--- src/rtl/seq_alu_pkg.sv ---
// Shared opcodes, FSM states and flag bit positions for the sequential ALU.
package seq_alu_pkg;

  localparam logic [3:0] OP_PASS_A = 4'b0000;
  localparam logic [3:0] OP_PASS_B = 4'b0001;
  localparam logic [3:0] OP_NOT_A  = 4'b0010;
  localparam logic [3:0] OP_NOT_B  = 4'b0011;
  localparam logic [3:0] OP_ADD    = 4'b0100;
  localparam logic [3:0] OP_ADC    = 4'b0101;
  localparam logic [3:0] OP_SUB    = 4'b0110;
  localparam logic [3:0] OP_AND    = 4'b0111;
  localparam logic [3:0] OP_OR     = 4'b1000;
  localparam logic [3:0] OP_XOR    = 4'b1001;
  localparam logic [3:0] OP_NAND   = 4'b1010;
  localparam logic [3:0] OP_LSL    = 4'b1011;
  localparam logic [3:0] OP_LSR    = 4'b1100;
  localparam logic [3:0] OP_ASR    = 4'b1101;
  localparam logic [3:0] OP_CSL    = 4'b1110;
  localparam logic [3:0] OP_CSR    = 4'b1111;

  typedef enum logic [1:0] {
    S_IDLE = 2'd0,
    S_EXEC = 2'd1,
    S_DONE = 2'd2
  } state_t;

  localparam int FLAG_Z = 3;
  localparam int FLAG_C = 2;
  localparam int FLAG_N = 1;
  localparam int FLAG_O = 0;

  function automatic logic is_shift_op(input logic [3:0] op);
    return op >= OP_LSL;
  endfunction

  function automatic logic is_arith_op(input logic [3:0] op);
    return op inside {OP_ADD, OP_ADC, OP_SUB};
  endfunction

endpackage

--- src/rtl/seq_alu_step.sv ---
// One combinational ALU operation or one single-bit shift step at full or half width.
module seq_alu_step
  import seq_alu_pkg::*;
#(
  parameter int WIDTH = 32
) (
  input  logic [3:0]       op,
  input  logic             half,
  input  logic [WIDTH-1:0] a,
  input  logic [WIDTH-1:0] b,
  input  logic             cin,
  output logic [WIDTH-1:0] res,
  output logic             cout,
  output logic             ovf
);

  localparam int H = WIDTH / 2;

  logic [WIDTH-1:0] add_b;
  logic             add_ci;
  logic [WIDTH:0]   sum;
  logic             sa, sb, sr;
  logic [H-1:0]     lo, sh_lo;
  logic [WIDTH-1:0] sh_full;
  logic             out_lo, out_full;

  always_comb begin
    add_b  = (op == OP_SUB) ? ~b : b;
    add_ci = 1'b0;
    if (op == OP_ADC) add_ci = cin;
    if (op == OP_SUB) add_ci = 1'b1;
    sum = {1'b0, a} + {1'b0, add_b} + {{WIDTH{1'b0}}, add_ci};
    sa  = half ? a[H-1]     : a[WIDTH-1];
    sb  = half ? add_b[H-1] : add_b[WIDTH-1];
    sr  = half ? sum[H-1]   : sum[WIDTH-1];
  end

  // Half-width shifts act on the low half only; the result is re-extended.
  always_comb begin
    lo       = a[H-1:0];
    sh_full  = {a[WIDTH-2:0], 1'b0};
    out_full = a[WIDTH-1];
    sh_lo    = {lo[H-2:0], 1'b0};
    out_lo   = lo[H-1];
    case (op)
      OP_LSR: begin
        sh_full = {1'b0, a[WIDTH-1:1]};       out_full = a[0];
        sh_lo   = {1'b0, lo[H-1:1]};          out_lo   = lo[0];
      end
      OP_ASR: begin
        sh_full = {a[WIDTH-1], a[WIDTH-1:1]}; out_full = a[0];
        sh_lo   = {lo[H-1], lo[H-1:1]};       out_lo   = lo[0];
      end
      OP_CSL: begin
        sh_full = {a[WIDTH-2:0], a[WIDTH-1]}; out_full = a[WIDTH-1];
        sh_lo   = {lo[H-2:0], lo[H-1]};       out_lo   = lo[H-1];
      end
      OP_CSR: begin
        sh_full = {a[0], a[WIDTH-1:1]};       out_full = a[0];
        sh_lo   = {lo[0], lo[H-1:1]};         out_lo   = lo[0];
      end
      default: ;
    endcase
  end

  always_comb begin
    res  = a;
    cout = cin;
    ovf  = 1'b0;
    case (op)
      OP_PASS_A: res = a;
      OP_PASS_B: res = b;
      OP_NOT_A:  res = ~a;
      OP_NOT_B:  res = ~b;
      OP_ADD, OP_ADC, OP_SUB: begin
        res  = sum[WIDTH-1:0];
        // carry into bit H is the carry out of the low half
        cout = half ? (sum[H] ^ a[H] ^ add_b[H]) : sum[WIDTH];
        ovf  = (sa == sb) && (sr != sa);
      end
      OP_AND:  res = a & b;
      OP_OR:   res = a | b;
      OP_XOR:  res = a ^ b;
      OP_NAND: res = ~(a & b);
      default: begin
        res  = half ? {{H{sh_lo[H-1]}}, sh_lo} : sh_full;
        cout = half ? out_lo : out_full;
      end
    endcase
  end

endmodule

--- src/rtl/seq_alu.sv ---
// Sequential ALU: single-cycle logic/arith ops, bit-serial shifts, optional
// shift-add multiply enabled by SEQ_ALU_MUL_EN.
//   state  | meaning
//   S_IDLE | waiting for Start, operands latched on accept
//   S_EXEC | computing; one step per cycle for shifts/multiply
//   S_DONE | result and flags just updated, Done pulse
module seq_alu
  import seq_alu_pkg::*;
#(
  parameter int WIDTH = 32,
  parameter int SHW   = $clog2(WIDTH)
) (
  input  logic             Clock,
  input  logic             Reset,
  input  logic             Start,
  input  logic [WIDTH-1:0] A,
  input  logic [WIDTH-1:0] B,
  input  logic [4:0]       FunSel,
  input  logic [SHW-1:0]   ShAmt,
  input  logic             WF,
`ifdef SEQ_ALU_MUL_EN
  input  logic             Mul,
`endif
  output logic             Busy,
  output logic             Done,
  output logic [WIDTH-1:0] ALUOut,
  output logic [3:0]       FlagsOut
);

  localparam int H  = WIDTH / 2;
  localparam int CW = (SHW > $clog2(WIDTH)) ? SHW : $clog2(WIDTH);

  state_t           state, state_nxt;
  logic [3:0]       op_r;
  logic             half_r, wf_r, c_run;
  logic [WIDTH-1:0] work, opb;
  logic [CW-1:0]    cnt;
  logic             is_mul, iter, do_step, last, accept;
  logic [3:0]       step_op;
  logic             step_half;
  logic [WIDTH-1:0] step_b, step_res, fin_val;
  logic             step_cout, step_ovf, fin_c, act_half, z_act, n_act;
  logic [3:0]       flags_nxt;

`ifdef SEQ_ALU_MUL_EN
  logic         mul_r;
  logic [H-1:0] mplier;
  assign is_mul = mul_r;
`else
  assign is_mul = 1'b0;
`endif

  function automatic logic [WIDTH-1:0] sext_half(input logic [H-1:0] x);
    return {{H{x[H-1]}}, x};
  endfunction

  assign accept  = (state == S_IDLE) && Start;
  assign iter    = is_mul || is_shift_op(op_r);
  assign do_step = !iter || (cnt != '0);
  assign last    = !iter || (cnt <= CW'(1));
  assign Busy    = (state == S_EXEC);
  assign Done    = (state == S_DONE);

  always_comb begin
    step_op   = op_r;
    step_half = half_r;
    step_b    = opb;
`ifdef SEQ_ALU_MUL_EN
    if (mul_r) begin
      step_op   = OP_ADD;
      step_half = 1'b0;
      step_b    = mplier[0] ? opb : '0;
    end
`endif
  end

  seq_alu_step #(.WIDTH(WIDTH)) u_step (
    .op   (step_op),
    .half (step_half),
    .a    (work),
    .b    (step_b),
    .cin  (c_run),
    .res  (step_res),
    .cout (step_cout),
    .ovf  (step_ovf)
  );

  always_comb begin
    fin_val   = do_step ? step_res : work;
    fin_c     = do_step ? step_cout : c_run;
    act_half  = half_r && !is_mul;
    z_act     = act_half ? (fin_val[H-1:0] == '0) : (fin_val == '0);
    n_act     = act_half ? fin_val[H-1] : fin_val[WIDTH-1];
    flags_nxt = FlagsOut;
    if (wf_r) begin
      flags_nxt[FLAG_Z] = z_act;
      if (is_mul) begin
        flags_nxt[FLAG_N] = n_act;
        flags_nxt[FLAG_C] = 1'b0;
        flags_nxt[FLAG_O] = 1'b0;
      end else begin
        if (op_r != OP_ASR) flags_nxt[FLAG_N] = n_act;
        if (is_arith_op(op_r) || is_shift_op(op_r)) flags_nxt[FLAG_C] = fin_c;
        if (is_arith_op(op_r)) flags_nxt[FLAG_O] = step_ovf;
      end
    end
  end

  always_ff @(posedge Clock or negedge Reset) begin
    if (!Reset) state <= S_IDLE;
    else        state <= state_nxt;
  end

  always_comb begin
    state_nxt = state;
    case (state)
      S_IDLE:  if (Start) state_nxt = S_EXEC;
      S_EXEC:  if (last)  state_nxt = S_DONE;
      S_DONE:  state_nxt = S_IDLE;
      default: state_nxt = S_IDLE;
    endcase
  end

  always_ff @(posedge Clock or negedge Reset) begin
    if (!Reset) begin
      op_r     <= '0;
      half_r   <= 1'b0;
      wf_r     <= 1'b0;
      c_run    <= 1'b0;
      work     <= '0;
      opb      <= '0;
      cnt      <= '0;
      ALUOut   <= '0;
      FlagsOut <= '0;
`ifdef SEQ_ALU_MUL_EN
      mul_r    <= 1'b0;
      mplier   <= '0;
`endif
    end else if (accept) begin
      op_r   <= FunSel[3:0];
      half_r <= ~FunSel[4];
      wf_r   <= WF;
      c_run  <= FlagsOut[FLAG_C];
      work   <= FunSel[4] ? A : sext_half(A[H-1:0]);
      opb    <= FunSel[4] ? B : sext_half(B[H-1:0]);
      cnt    <= CW'(ShAmt);
`ifdef SEQ_ALU_MUL_EN
      mul_r  <= Mul;
      mplier <= B[H-1:0];
      if (Mul) begin
        work <= '0;
        opb  <= {{H{1'b0}}, A[H-1:0]};
        cnt  <= CW'(H);
      end
`endif
    end else if (state == S_EXEC) begin
      if (do_step) begin
        work  <= step_res;
        c_run <= step_cout;
      end
      if (iter && (cnt != '0)) cnt <= cnt - CW'(1);
`ifdef SEQ_ALU_MUL_EN
      if (mul_r) begin
        opb    <= opb << 1;
        mplier <= mplier >> 1;
      end
`endif
      if (last) begin
        ALUOut   <= fin_val;
        FlagsOut <= flags_nxt;
      end
    end
  end

endmodule

--- config.mk ---
export PLATFORM = asap7
export DESIGN_NAME = seq_alu
export DESIGN_NICKNAME = d
export VERILOG_FILES = /design/src/rtl/seq_alu_pkg.sv /design/src/rtl/seq_alu_step.sv /design/src/rtl/seq_alu.sv
export SDC_FILE = /design/constraint.sdc
export NUM_CORES = 1
export LEC_CHECK = 0
export ABC_AREA = 1
export BUFFER_PORTS_ARGS = -buffer_cell BUFx2_ASAP7_75t_R
export CAP_MARGIN = 10
export CORE_UTILIZATION = 40
export CORNER = TC
export CTS_CLUSTER_SIZE = 40
export DETAILED_ROUTE_END_ITERATION = 7
export GPL_TIMING_DRIVEN = 1
export PLACE_DENSITY_LB_ADDON = 0.25
export SLEW_MARGIN = 20
export SYNTH_ARGS = -nofsm -noshare
export SYNTH_HDL_FRONTEND = slang
export SYNTH_SLANG_ARGS = --single-unit
--- constraint.sdc ---
# times in ps, capacitances in fF
create_clock -name Clock -period 839 [get_ports Clock]
set_input_delay 167.8 -clock Clock [delete_from_list [all_inputs] [get_ports Clock]]
set_output_delay 167.8 -clock Clock [all_outputs]
set_load 1 [all_outputs]
Word level (Yosys, flattened, before mapping)
Index checks and enable logic that the tools add are counted.

storage, ports and cells
  input port bits = 78
  bits in registers = 114

cells by class
  reduce and logical (&&, ||, !) cells = 25
  magnitude comparators = 2
  muxes and demuxes = 32
  equal/unequal tests = 21
  add/sub/neg operators = 3
  bitwise gates (word level) = 10

operators by type and width
  operator               number
  $pmux W32 S9           1
  $mux W32               7
  $pmux W32 S4           1
  $not A32 Y32           3
  $pmux W16 S4           1
  $add A32 B32 Y33       1
  $add A33 B1 Y33        1
  $and A32 B32 Y32       1
  $logic_not A32 Y1      1
  $or A32 B32 Y32        1
  $xor A32 B32 Y32       1
  $eq A4 B4 Y1 const B   7
  $eq A4 B3 Y1 const B   4
  $logic_not A16 Y1      1
  $mux W1                15
  $mux W5                3
  $reduce_and A5 Y1      3
  $eq A4 B2 Y1 const B   2
  $reduce_or A8 Y1       1
  $reduce_or A3 Y1       2
  $le A5 B1 Y1 const B   1
  $reduce_bool A5 Y1     1
  $sub A5 B1 Y5 const B  1
  $eq A4 B1 Y1 const B   1
  other kinds (23)       32

Logic depth before layout (Yosys ltp)
  depth in word-level cells = 11
  mapped depth = 25

Modules after synthesis
Synthesis repeated with hierarchy kept, for this count alone.

unflattened totals
  cells, all modules = 1931
  area, all modules = 212.212 sq um

by module, submodules not included
  module        cells each  area each (sq um)  instances
  seq_alu_step  1221        117.150            1
  seq_alu       710         95.062             1

Least setup slack after synthesis
OpenSTA, ideal clock, no wires.

  path kind = flip-flop to flip-flop
  start = register op_r[1]
  end = register FlagsOut[3]
  arrival = 605.0 ps
  clock period less this slack = 628.5 ps
  required time = 815.5 ps
  slack = 210.5 ps
  cell stages (with the launch flop) = 23
  path buffers = 3
  path through = DFFASRHQNx1 > INVx2 > NAND2x2 > BUFx6f > BUFx4f > BUFx2 > AO21x1 > FAx1 > FAx1 > INVx1 > NAND3x1 > NAND2x1 > NAND2x2 > NAND2x2 > AOI21x1 > AOI21x1 > NAND2x1 > AOI21x1 > NOR2x1 > NAND2x1 > NOR2x1 > AOI21x1 > OAI21x1

on the way
  word-level cells in the longest chain between the ends = 8

RTL lines
  item                                                           RTL line                                RTL
  start, declared                                                seq_alu.sv:34                           logic [3:0] op_r;
  start signal, assigned                                         seq_alu.sv:140                          op_r <= FunSel[3:0];
  $eq A4 B3 Y1, on equally long branches                         --
  $mux W32 / $mux W1 (equally long branches)                     seq_alu_step.sv:28, seq_alu_step.sv:30
  $add A32 B32 Y33 / $mux W1 (equally long branches)             seq_alu_step.sv:32, seq_alu_step.sv:31
  $add A33 B1 Y33                                                seq_alu_step.sv:32                      sum = {1'b0, a} + {1'b0, add_b} + {{WIDTH{1'b0}}, add_ci};
  $pmux W32 S9                                                   seq_alu_step.sv:70                      case (op)
  $mux W32                                                       --
  $logic_not A32 Y1 / $logic_not A16 Y1 (equally long branches)  seq_alu.sv:92                           z_act = act_half ? (fin_val[H-1:0] == '0) : (fin_val == '0);
  $mux W1                                                        seq_alu.sv:92
  end signal, assigned                                           seq_alu.sv:170                          FlagsOut <= flags_nxt;
  end, declared                                                  seq_alu.sv:27                           output logic [3:0] FlagsOut

Several ways; a longest one is shown, not always the timed one.
A chain may end at the register's enable or synchronous reset.

Worst setup path in the final report
  start = register op_r[2]
  end = register FlagsOut[3]

Same word-level chain as after synthesis.

==> impl_metrics.py <==
metrics = {
    "synth": {
        "avgSynthCellArea_um2": 0.1132,
        "yosysWarnings": 1,
        "synth_top_cell_area_share_pct": 18.86,
        "synth.most_common_cell": "INVx1",
        "synth_cell_types": 43,
        "synthTopCellsByCount": "INVx1 (256), AO21x1 (240), NOR2x1 (222)",
        "async_flop_share_pct": 100.0,
        "synth_ff_type": "DFFASRHQNx1",
        "synth-seq-cells": 114,
        "synthTopCellsByArea": "DFFASRHQNx1 (19%), AO21x1 (9.2%), AOI21x1 (8.6%), NOR2x1 (8.5%), OAI21x1 (8.1%)",
        "syn_area_um2": 229.2,
        "yosysSeqAreaShare_pct": 18.86,
        "yosys.area.top_type": "DFFASRHQNx1",
        "synthCells": 2024,
    },
    "clock_tree": {
        "ctsHoldBuffers": 0,
        "cts.sinks": 114,
        "ctsHtreeMaxLevel": 4,
        "cts_buffers": 17,
        "clkSlewWorstSetupHoldPaths_ps": 13,
        "cts_root_buf": "BUFx8",
        "worstSkewPairLatency_ps": 85,
        "clock_path_buffers": 2,
        "cts.repair.resized": 0,
        "cts_setup_buffers": 0,
        "cts_tree": "built",
    },
    "critical_path": {
        "r2r_start": "op_r[2]",
        "r2r_end": "FlagsOut[3]",
        "crit_path_end_kind": "flip-flop",
        "critPathLaunchType": "flip-flop",
        "rr_worst_depth": 19,
        "worst-path-max-fanout": 46,
        "worstPathRequired_ps": 895,
        "critPathArrivalTime_ps": 760,
        "crit_type": "flip-flop to flip-flop",
        "reg2reg_slack_ps": 135,
    },
    "drt": {
        "finalWirelength_um": 6916,
        "antenna_left": 0,
        "wire_per_inst_um": 2.962,
        "drt_first_pass_iters": 4,
        "top_layer": "M5",
        "drtIter0Drc": 432,
        "vias_per_cell": 8.367,
        "num_vias": 19538,
        "drc": 0,
        "wl_m2_um": 2467,
        "dr_wl_m3_um": 3520,
        "dr_wl_m4_um": 707,
    },
    "floorplanning": {
        "die_y_um": 25.94,
        "ioPinCount": 116,
        "rows": 88,
        "dieWidth_um": 25.94,
        "dieArea_um2": 672.6,
        "initial_core_util_pct": 40.41,
        "core_area_um2": 567.1,
    },
    "sta": {
        "relSlewSlack_pct": 26.75,
        "hold_violations": 0,
        "setup_violations": 0,
        "timing.fmax_ghz": 1.421,
        "fin_crit_sh_pct": 83.90,
        "finClkSkew_ps": 11.74,
        "worst_pin_slew_ps": 234.4,
        "slew_violations": 0,
        "period_needed_ps": 703.9,
        "rsz0062_at_grt": "no",
        "finalSetupTns_ps": 0,
    },
    "run_status": {
        "status": "completed",
    },
    "finish": {
        "num-fill-cells": 2950,
        "area_delta_synth_final_pct": 6.089,
        "nets": 2228,
        "seqCellArea_um2": 43.22,
        "n_antenna_cell": 0,
        "drive_gt1_share_pct": 18.71,
        "multi_input_area_um2": 159.6,
    },
    "run": {
        "max-cap-violations": 0,
    },
    "placement": {
        "dpl.hpwl_um": 5364,
        "gp_congestion": 0.6239,
        "port_buffers": 115,
    },
    "global_route": {
        "grt_pass1_vias": 17492,
        "grt_max_degree": 76,
        "grtUsageTotal_pct": 12.18,
        "grt-ovfl-total": 0,
        "grt_first_pass_wirelength_um": 10170,
    },
    "hold_path": {
        "min_to": "c_run",
        "hp-start": "c_run",
        "hold_path.class": "flip-flop to flip-flop",
        "worstHoldPathCells": 1,
    },
}
[critical path, stage by stage, from the launching register on]
cell and delay, ps:
DFFASRHQNx1 91, NOR2x2 83, BUFx6f 53, NAND3x1 65, NAND3x1 26, NAND2x2 27
NOR2x2 23, NAND2x1 28, NOR2x2 22, NAND2x2 17, INVx1 11, NAND2x1 14
NAND3x1 14, NAND3x1 23, AOI21x1 32, NOR2x1 21, NAND2x1 14, NOR3x1 13
AOI21x1 14, OAI21x1 18
[per-layer routing]
metal	vias up	track usage [%]
M1	7017	-
M2	10905	27.64
M3	1425	25.99
M4	191	2.460
M5	0	2.717
M6	0	0
M7	-	0
[flip-flops by register name, indices dropped and copies added (netlist names)]
name      cells
op_r          4
FlagsOut      4
cnt           5
work         32
wf_r          1
ALUOut       32
state         2
opb          32
c_run         1
half_r        1
[metrics by stage]
step	instance area (µm²)	utilization (%)	setup slack, ps	hold WS (ps)	std cells
finish	243.1	42.87	135.1	59.59	2335
global route	243.1	42.87	122.3	60.48	2335
CTS	243.1	42.87	163.2	59.41	2335
detailed placement	236.1	41.63	162.3	59.64	2305
global placement	236.1	41.63	180.4	56.80	2305
floorplan	234.1	-	210.5	54.75	2137
[layout make-up]
class	instances	area share [%]
tie	114	2.051
clock inverter	6	0.2159
clock buffer	24	2.681
tap	176	2.111
timing repair buffer	143	4.582
multi-input combinational	1490	65.66
inverter	268	4.918
sequential	114	17.78
[kinds of logic (layout without fill, tap and decap cells)]
family | count (synthesis) | in the layout | share of synthesized area (%)
AO/OA/AOI/OAI | 794 | 794 | 37.77
XOR/XNOR | 4 | 4 | 0.2800
adder cells (fa/ha/maj) | 2 | 2 | 0.1782
buffers and inverters | 419 | 441 | 11.46
flip-flops | 114 | 114 | 18.86
other | 1 | 114 | 0.01909
AND/OR/NAND/NOR | 690 | 690 | 31.44
[cells in the final DEF, fill, tap and decap left out, types with 3 or more instances in the layout]
cell type	instances
OAI21x1	160
NOR3x1	23
BUFx3	24
NOR2x2	25
OAI22x1	12
AO22x1	26
NAND2x2	33
BUFx16f	16
BUFx2	115
OR2x2	8
NAND2x1	153
OA211x2	9
TIEHIx1	114
BUFx10	3
DFFASRHQNx1	114
AND3x1	51
AO32x1	16
AOI21x1	169
OA21x2	106
OR4x1	9
AND2x2	30
AND4x1	5
AO221x1	33
NAND3x1	78
AOI22x1	19
AO21x1	240
XOR2x2	3
INVx2	11
BUFx6f	5
OR5x1	3
NOR2x1	222
BUFx8	4
INVx4	3
OR3x1	35
INVx3	3
AND5x1	13
INVx1	255
[worst max path at each step]
stage / slack [ps] / end / cells past startpoint / startpoint
after floorplan: 210 / FlagsOut[3] / 22 / op_r[1]
after global placement: 180 / FlagsOut[3] / 20 / op_r[3]
after detailed placement: 162 / FlagsOut[3] / 20 / op_r[3]
after CTS: 163 / FlagsOut[3] / 20 / op_r[3]
after global routing: 122 / FlagsOut[3] / 20 / op_r[3]
final: 135 / FlagsOut[3] / 19 / op_r[2]
Power is not shown: default switching activity piles up to over one toggle a cycle in this logic, so the estimate is an artifact.
